<file path="config.mk">
export PLATFORM = asap7
export DESIGN_NAME = ps2_frame_rx
export DESIGN_NICKNAME = d
export VERILOG_FILES = /design/src/rtl/ps2_frame_rx.sv
export SDC_FILE = /design/constraint.sdc
export NUM_CORES = 1
export LEC_CHECK = 0
export ABC_AREA = 1
export BUFFER_PORTS_ARGS = -buffer_cell BUFx2_ASAP7_75t_R
export CORE_MARGIN = 2
export CORE_UTILIZATION = 35
export CORNER = WC
export CTS_CLUSTER_SIZE = 12
export DETAILED_ROUTE_END_ITERATION = 8
export GPL_TIMING_DRIVEN = 1
export SLEW_MARGIN = 25
export SYNTH_ARGS = -nofsm -noshare
export SYNTH_HDL_FRONTEND = slang
export SYNTH_SLANG_ARGS = --single-unit
export TNS_END_PERCENT = 100
</file>
<file path="constraint.sdc">
# times in ps, capacitances in fF
create_clock -name clk_i -period 530 [get_ports clk_i]
set_clock_uncertainty 10 [all_clocks]
set_input_delay 53 -clock clk_i [delete_from_list [all_inputs] [get_ports clk_i]]
set_output_delay 53 -clock clk_i [all_outputs]
set_load 10 [all_outputs]
</file>
<file path="src/rtl/ps2_frame_rx.sv">
//==============================================================================
// Module      : ps2_frame_rx
// Description : PS/2 device-to-host receiver; syncs and de-glitches ps2c/ps2d,
//               deserialises 11-bit frames and strobes good bytes or errors.
// Revision    : 1.0 - initial release
//==============================================================================
`timescale 1ns/1ps
`default_nettype none

module ps2_frame_rx #(
  parameter int FILTER_LEN  = 8,
  parameter int TIMEOUT_CYC = 10000
) (
  input  logic       clk_i,
  input  logic       rst_i,
  input  logic       ps2c,
  input  logic       ps2d,
  input  logic       rx_en_i,
  output logic [7:0] rx_data_o,
  output logic       rx_done_o,
  output logic       parity_err_o,
  output logic       frame_err_o,
  output logic       busy_o
);

  localparam int                c_TO_W   = $clog2(TIMEOUT_CYC);
  localparam logic [c_TO_W-1:0] c_TO_MAX = c_TO_W'(TIMEOUT_CYC - 1);
  localparam logic [c_TO_W-1:0] c_TO_ONE = c_TO_W'(1);
  localparam logic [3:0]        c_LAST_BIT = 4'd9;

  typedef enum logic [0:0] {
    ST_IDLE  = 1'b0,
    ST_SHIFT = 1'b1
  } state_t;

  // Input synchronisers and clock de-glitch filter
  logic                  r_c_meta;
  logic                  r_c_sync;
  logic                  r_d_meta;
  logic                  r_d_sync;
  logic [FILTER_LEN-1:0] r_filt_sr;
  logic                  r_fclk;
  logic                  r_fclk_d;
  logic                  w_fall_tick;

  always_ff @(posedge clk_i or negedge rst_i) begin
    if (!rst_i) begin
      r_c_meta  <= 1'b1;
      r_c_sync  <= 1'b1;
      r_d_meta  <= 1'b1;
      r_d_sync  <= 1'b1;
      r_filt_sr <= '1;
      r_fclk    <= 1'b1;
      r_fclk_d  <= 1'b1;
    end else begin
      r_c_meta  <= ps2c;
      r_c_sync  <= r_c_meta;
      r_d_meta  <= ps2d;
      r_d_sync  <= r_d_meta;
      r_filt_sr <= {r_filt_sr[FILTER_LEN-2:0], r_c_sync};
      if (&r_filt_sr) begin
        r_fclk <= 1'b1;
      end else if (~|r_filt_sr) begin
        r_fclk <= 1'b0;
      end
      r_fclk_d  <= r_fclk;
    end
  end

  assign w_fall_tick = r_fclk_d & ~r_fclk;

  // Receive state machine
  state_t              r_state;
  state_t              w_state_nxt;
  logic [3:0]          r_bit_cnt;
  logic [3:0]          w_bit_cnt_nxt;
  logic [c_TO_W-1:0]   r_to_cnt;
  logic [c_TO_W-1:0]   w_to_cnt_nxt;
  logic [8:0]          r_shift;
  logic [8:0]          w_shift_nxt;
  logic [7:0]          r_data;
  logic [7:0]          w_data_nxt;
  logic                r_done;
  logic                w_done_nxt;
  logic                r_perr;
  logic                w_perr_nxt;
  logic                r_ferr;
  logic                w_ferr_nxt;
  logic                r_busy;
  logic                w_busy_nxt;
  logic [9:0]          w_frame;

  // The stop bit is taken straight from the pin, so only 9 bits are stored.
  assign w_frame = {r_d_sync, r_shift};

  always_ff @(posedge clk_i or negedge rst_i) begin
    if (!rst_i) begin
      r_state   <= ST_IDLE;
      r_bit_cnt <= 4'd0;
      r_to_cnt  <= '0;
      r_shift   <= 9'd0;
      r_data    <= 8'h00;
      r_done    <= 1'b0;
      r_perr    <= 1'b0;
      r_ferr    <= 1'b0;
      r_busy    <= 1'b0;
    end else begin
      r_state   <= w_state_nxt;
      r_bit_cnt <= w_bit_cnt_nxt;
      r_to_cnt  <= w_to_cnt_nxt;
      r_shift   <= w_shift_nxt;
      r_data    <= w_data_nxt;
      r_done    <= w_done_nxt;
      r_perr    <= w_perr_nxt;
      r_ferr    <= w_ferr_nxt;
      r_busy    <= w_busy_nxt;
    end
  end

  always_comb begin
    w_state_nxt   = r_state;
    w_bit_cnt_nxt = r_bit_cnt;
    w_to_cnt_nxt  = r_to_cnt;
    w_shift_nxt   = r_shift;
    w_data_nxt    = r_data;
    w_done_nxt    = 1'b0;
    w_perr_nxt    = 1'b0;
    w_ferr_nxt    = 1'b0;

    case (r_state)
      ST_IDLE: begin
        if (w_fall_tick && rx_en_i && !r_d_sync) begin
          w_state_nxt   = ST_SHIFT;
          w_bit_cnt_nxt = 4'd0;
          w_to_cnt_nxt  = '0;
        end
      end
      ST_SHIFT: begin
        if (w_fall_tick) begin
          // An edge coinciding with the terminal count still wins.
          w_shift_nxt   = w_frame[9:1];
          w_bit_cnt_nxt = r_bit_cnt + 4'd1;
          w_to_cnt_nxt  = '0;
          if (r_bit_cnt == c_LAST_BIT) begin
            w_state_nxt = ST_IDLE;
            if (!w_frame[9]) begin
              w_ferr_nxt = 1'b1;
            end else if (^w_frame[8:0]) begin
              w_done_nxt = 1'b1;
              w_data_nxt = w_frame[7:0];
            end else begin
              w_perr_nxt = 1'b1;
            end
          end
        end else if (r_to_cnt == c_TO_MAX) begin
          w_state_nxt = ST_IDLE;
          w_ferr_nxt  = 1'b1;
        end else begin
          w_to_cnt_nxt = r_to_cnt + c_TO_ONE;
        end
      end
      default: begin
        w_state_nxt = ST_IDLE;
      end
    endcase

    w_busy_nxt = (w_state_nxt == ST_SHIFT);
  end

  assign rx_data_o    = r_data;
  assign rx_done_o    = r_done;
  assign parity_err_o = r_perr;
  assign frame_err_o  = r_ferr;
  assign busy_o       = r_busy;

endmodule

`default_nettype wire
</file>
==> results.yml <==
outcome:
  status: "finished with violations"
  violations: "negative hold slack"
final_layout:
  areaGrowthSynthToFinish_pct: 16.5
  regArea_um2: 20.1
  final_area_um2: 47.1
  nets: 359
  multi_input_area_um2: 16.9
  nFillCells: 597
  layoutNonFillerInstCount: 433
  drive_gt1_share_pct: 19.7
  final_util_pct: 41.8
  diodes: 0
  final_cell_mix: "DFFASRHQNx1, TIEHIx1, INVx1, NAND2x1, BUFx2"
worst_setup_path:
  arrival_ps: 529
  max_stage_delay_ps: 150
  cp-start-kind: "flop"
  cp.required_ps: 581
  cp_slowest_cell: "DFFASRHQNx1"
  cp_common_cell: "NAND2x1"
  path_cells: "INVx3 -> NAND2x1 -> AOI21x1 -> OAI21x1 -> NAND3x1 -> AOI21x1 -> NAND2x1 -> NAND2x1"
  worstSetupPathType: "flop to flop"
  crit_fanout: 9
  worstSetupEndpointType: "flop"
global_route:
  grt_pass1_wl_um: 1020
  grt_use_total_pct: 3.57
  grt_overflow: 0
  grt_max_degree: 38
  grt_pass1_vias: 2257
detailed_routing:
  via_per_inst: 5.39
  wl_per_cell_um: 1.35
  drcViolationCount: 0
  routed_wl_um: 586
  first_iter_violations: 61
  ant_nets: 0
  num_vias: 2335
  drt_pass1_iterations: 2
cts:
  cts_sinks: 53
  cts_root_buffer: "BUFx4"
  cts-resized-gates: 0
  clock_latency_ps: 87
  htree_levels: 2
  cts_buffer_depth: 2
  path_clk_slew_ps: 45
  cts_tree: "built"
  cts_made_buffers: 5
synth:
  syn_inst: 273
  syn_area_um2: 40.4
  syn_area_per_cell_um2: 0.148
  synthFlopType: "DFFASRHQNx1"
  ys_seq_area_share_pct: 49.7
  netlist-cell-type-count: 33
  synth-seq-cells: 53
  yosysWarnings: 1
  synthArstFlopShare_pct: 100
floorplanning:
  core_region_area_um2: 113
  row_count: 39
  num_io_pins: 17
  start_util_pct: 35.9
  die_w_um: 14.7
  dieArea_um2: 217
  die_y_um: 14.7
timing:
  fmax_ghz: 2.09
  fin_hold_ws_ps: -7.56
  fin_crit_sh_pct: 90.1
  worst_pin_slew_ps: 214
  period_minus_slack_ps: 478
  worst_slack_ps: 52.3
  slew_violations: 0
  fin_setup_tns_ps: 0
  rsz0062_at_grt: "false"
  setup_violations: 0
  maxSlewHeadroom_pct: 33.1
  final_hold_viol_count: 6
power_and_ir_drop:
  power.total_mw: 0.245
  p_per_area_nw_per_um2: 5210
  ir_drop_mv: 2.02
  total_leakage_power_nw: 443
run:
  maxCapViolCount: 0
place:
  place_area_um2: 45.7
  port-buffer-count: 16
  place_ws_ps: 46.0
  place_congestion: 0.507
  hpwl_um: 435
  dp.cells: 418
hold_path:
  hp-class: "input pin to asynchronous set/reset pin"
==> critical path, delay by kind of cell (launching register included) <==
family | cells | cell delay, ps
flip-flops | 1 | 150
AO/OA/AOI/OAI | 3 | 138
AND/OR/NAND/NOR | 4 | 114
buffers and inverters | 1 | 36
==> Yosys cell counts, types with 2 or more instances <==
cell type / n / area share [%]
BUFx2: 2 / 0.36
AND3x1: 8 / 1.7
NOR2x1: 20 / 4.3
INVx1: 48 / 5.2
XNOR2x2: 3 / 1.2
OAI22x1: 3 / 1.1
OAI21x1: 17 / 4.9
AND2x2: 6 / 1.3
AND4x1: 3 / 0.76
NAND3x1: 2 / 0.79
BUFx6f: 3 / 1.1
NOR3x1: 3 / 1.2
INVx2: 3 / 0.43
AND3x4: 2 / 1.0
AOI21x1: 8 / 2.3
AO22x2: 3 / 1.1
OR3x1: 4 / 0.87
OA21x2: 2 / 0.51
NAND2x2: 2 / 0.72
DFFASRHQNx1: 53 / 50
XOR2x2: 7 / 2.8
AO21x1: 15 / 3.2
INVx3: 2 / 0.36
NOR2x2: 3 / 1.1
NAND2x1: 43 / 9.3
==> state kept, by name (all words and copies together), names as in the netlist <==
name	count
r_shift	9
r_fclk_d	1
parity_err_o	1
r_d_sync	1
frame_err_o	1
r_to_cnt	14
r_c_meta	1
r_d_meta	1
r_fclk	1
r_bit_cnt	4
r_filt_sr	8
r_c_sync	1
rx_done_o	1
rx_data_o	8
busy_o	1
==> worst paths after layout <==
| path | start | to | slack (ps) | cells after the start |
|---|---|---|---|---|
| setup / recovery | r_shift[2]$_DFFE_PN0P_ | rx_data_o[5]$_DFFE_PN0P_ | 52 | 8 |
| min in group clk_i | ps2c | r_c_meta$_DFF_PN1_ | 28 | 4 |
| max in group asynchronous | rst_i | parity_err_o$_DFF_PN0_ | 356 | 3 |
| setup reg to reg | r_shift[2]$_DFFE_PN0P_ | rx_data_o[5]$_DFFE_PN0P_ | 52 | 8 |
| hold reg to reg | r_d_meta$_DFF_PN1_ | r_d_sync$_DFF_PN1_ | 54 | 1 |
| hold / removal | rst_i | r_to_cnt[7]$_DFFE_PN0P_ | -8 | 2 |
==> cells by family after synthesis <==
logic type             Yosys count  share of synthesized area (%)
AO/OA/AOI/OAI                   48                           13.1
buffers and inverters           60                           8.30
other                            1                          0.108
AND/OR/NAND/NOR                 99                           23.9
XOR/XNOR                        12                           4.83
flip-flops                      53                           49.7
==> power by group <==
group / switching, mW / total [mW] / internal [mW]
Clock: 0.0313 / 0.0519 / 0.0206
Combinational: 0.0536 / 0.0909 / 0.0370
Sequential: 0.0165 / 0.103 / 0.0860
Total: 0.101 / 0.245 / 0.144
==> area by class of cell <==
| type | instances | share of cell area (%) |
|---|---|---|
| flip-flops and latches | 53 | 42.7 |
| multi-input cells | 159 | 36.0 |
| inverters | 54 | 5.33 |
| tie cells | 53 | 4.92 |
| well taps | 78 | 4.83 |
| repair buffers | 28 | 4.37 |
| clock buffers | 6 | 1.46 |
| clock inverters | 2 | 0.465 |
==> metal layers <==
| metal | track usage, % | wire length (µm) | vias to the layer above | share of wire, % |
|---|---|---|---|---|
| M2 | 8.08 | 256 | 1311 | 44 |
| M4 | 1.49 | 37 | 13 | 6.3 |
| M3 | 6.96 | 282 | 62 | 48 |
| M6 | 0 | 0 | 0 | 0 |
| M1 | - | - | 949 | - |
| M7 | 0 | 0 | - | 0 |
| M5 | 0.958 | 9 | 0 | 1.5 |
==> what timing repair did <==
action                                 in CTS  in global routing
setup buffers                               0                  0
hold buffers                                5                  2
endpoints found under the hold margin      24                  2
No activity file was read; power rests on OpenSTA's default activity.
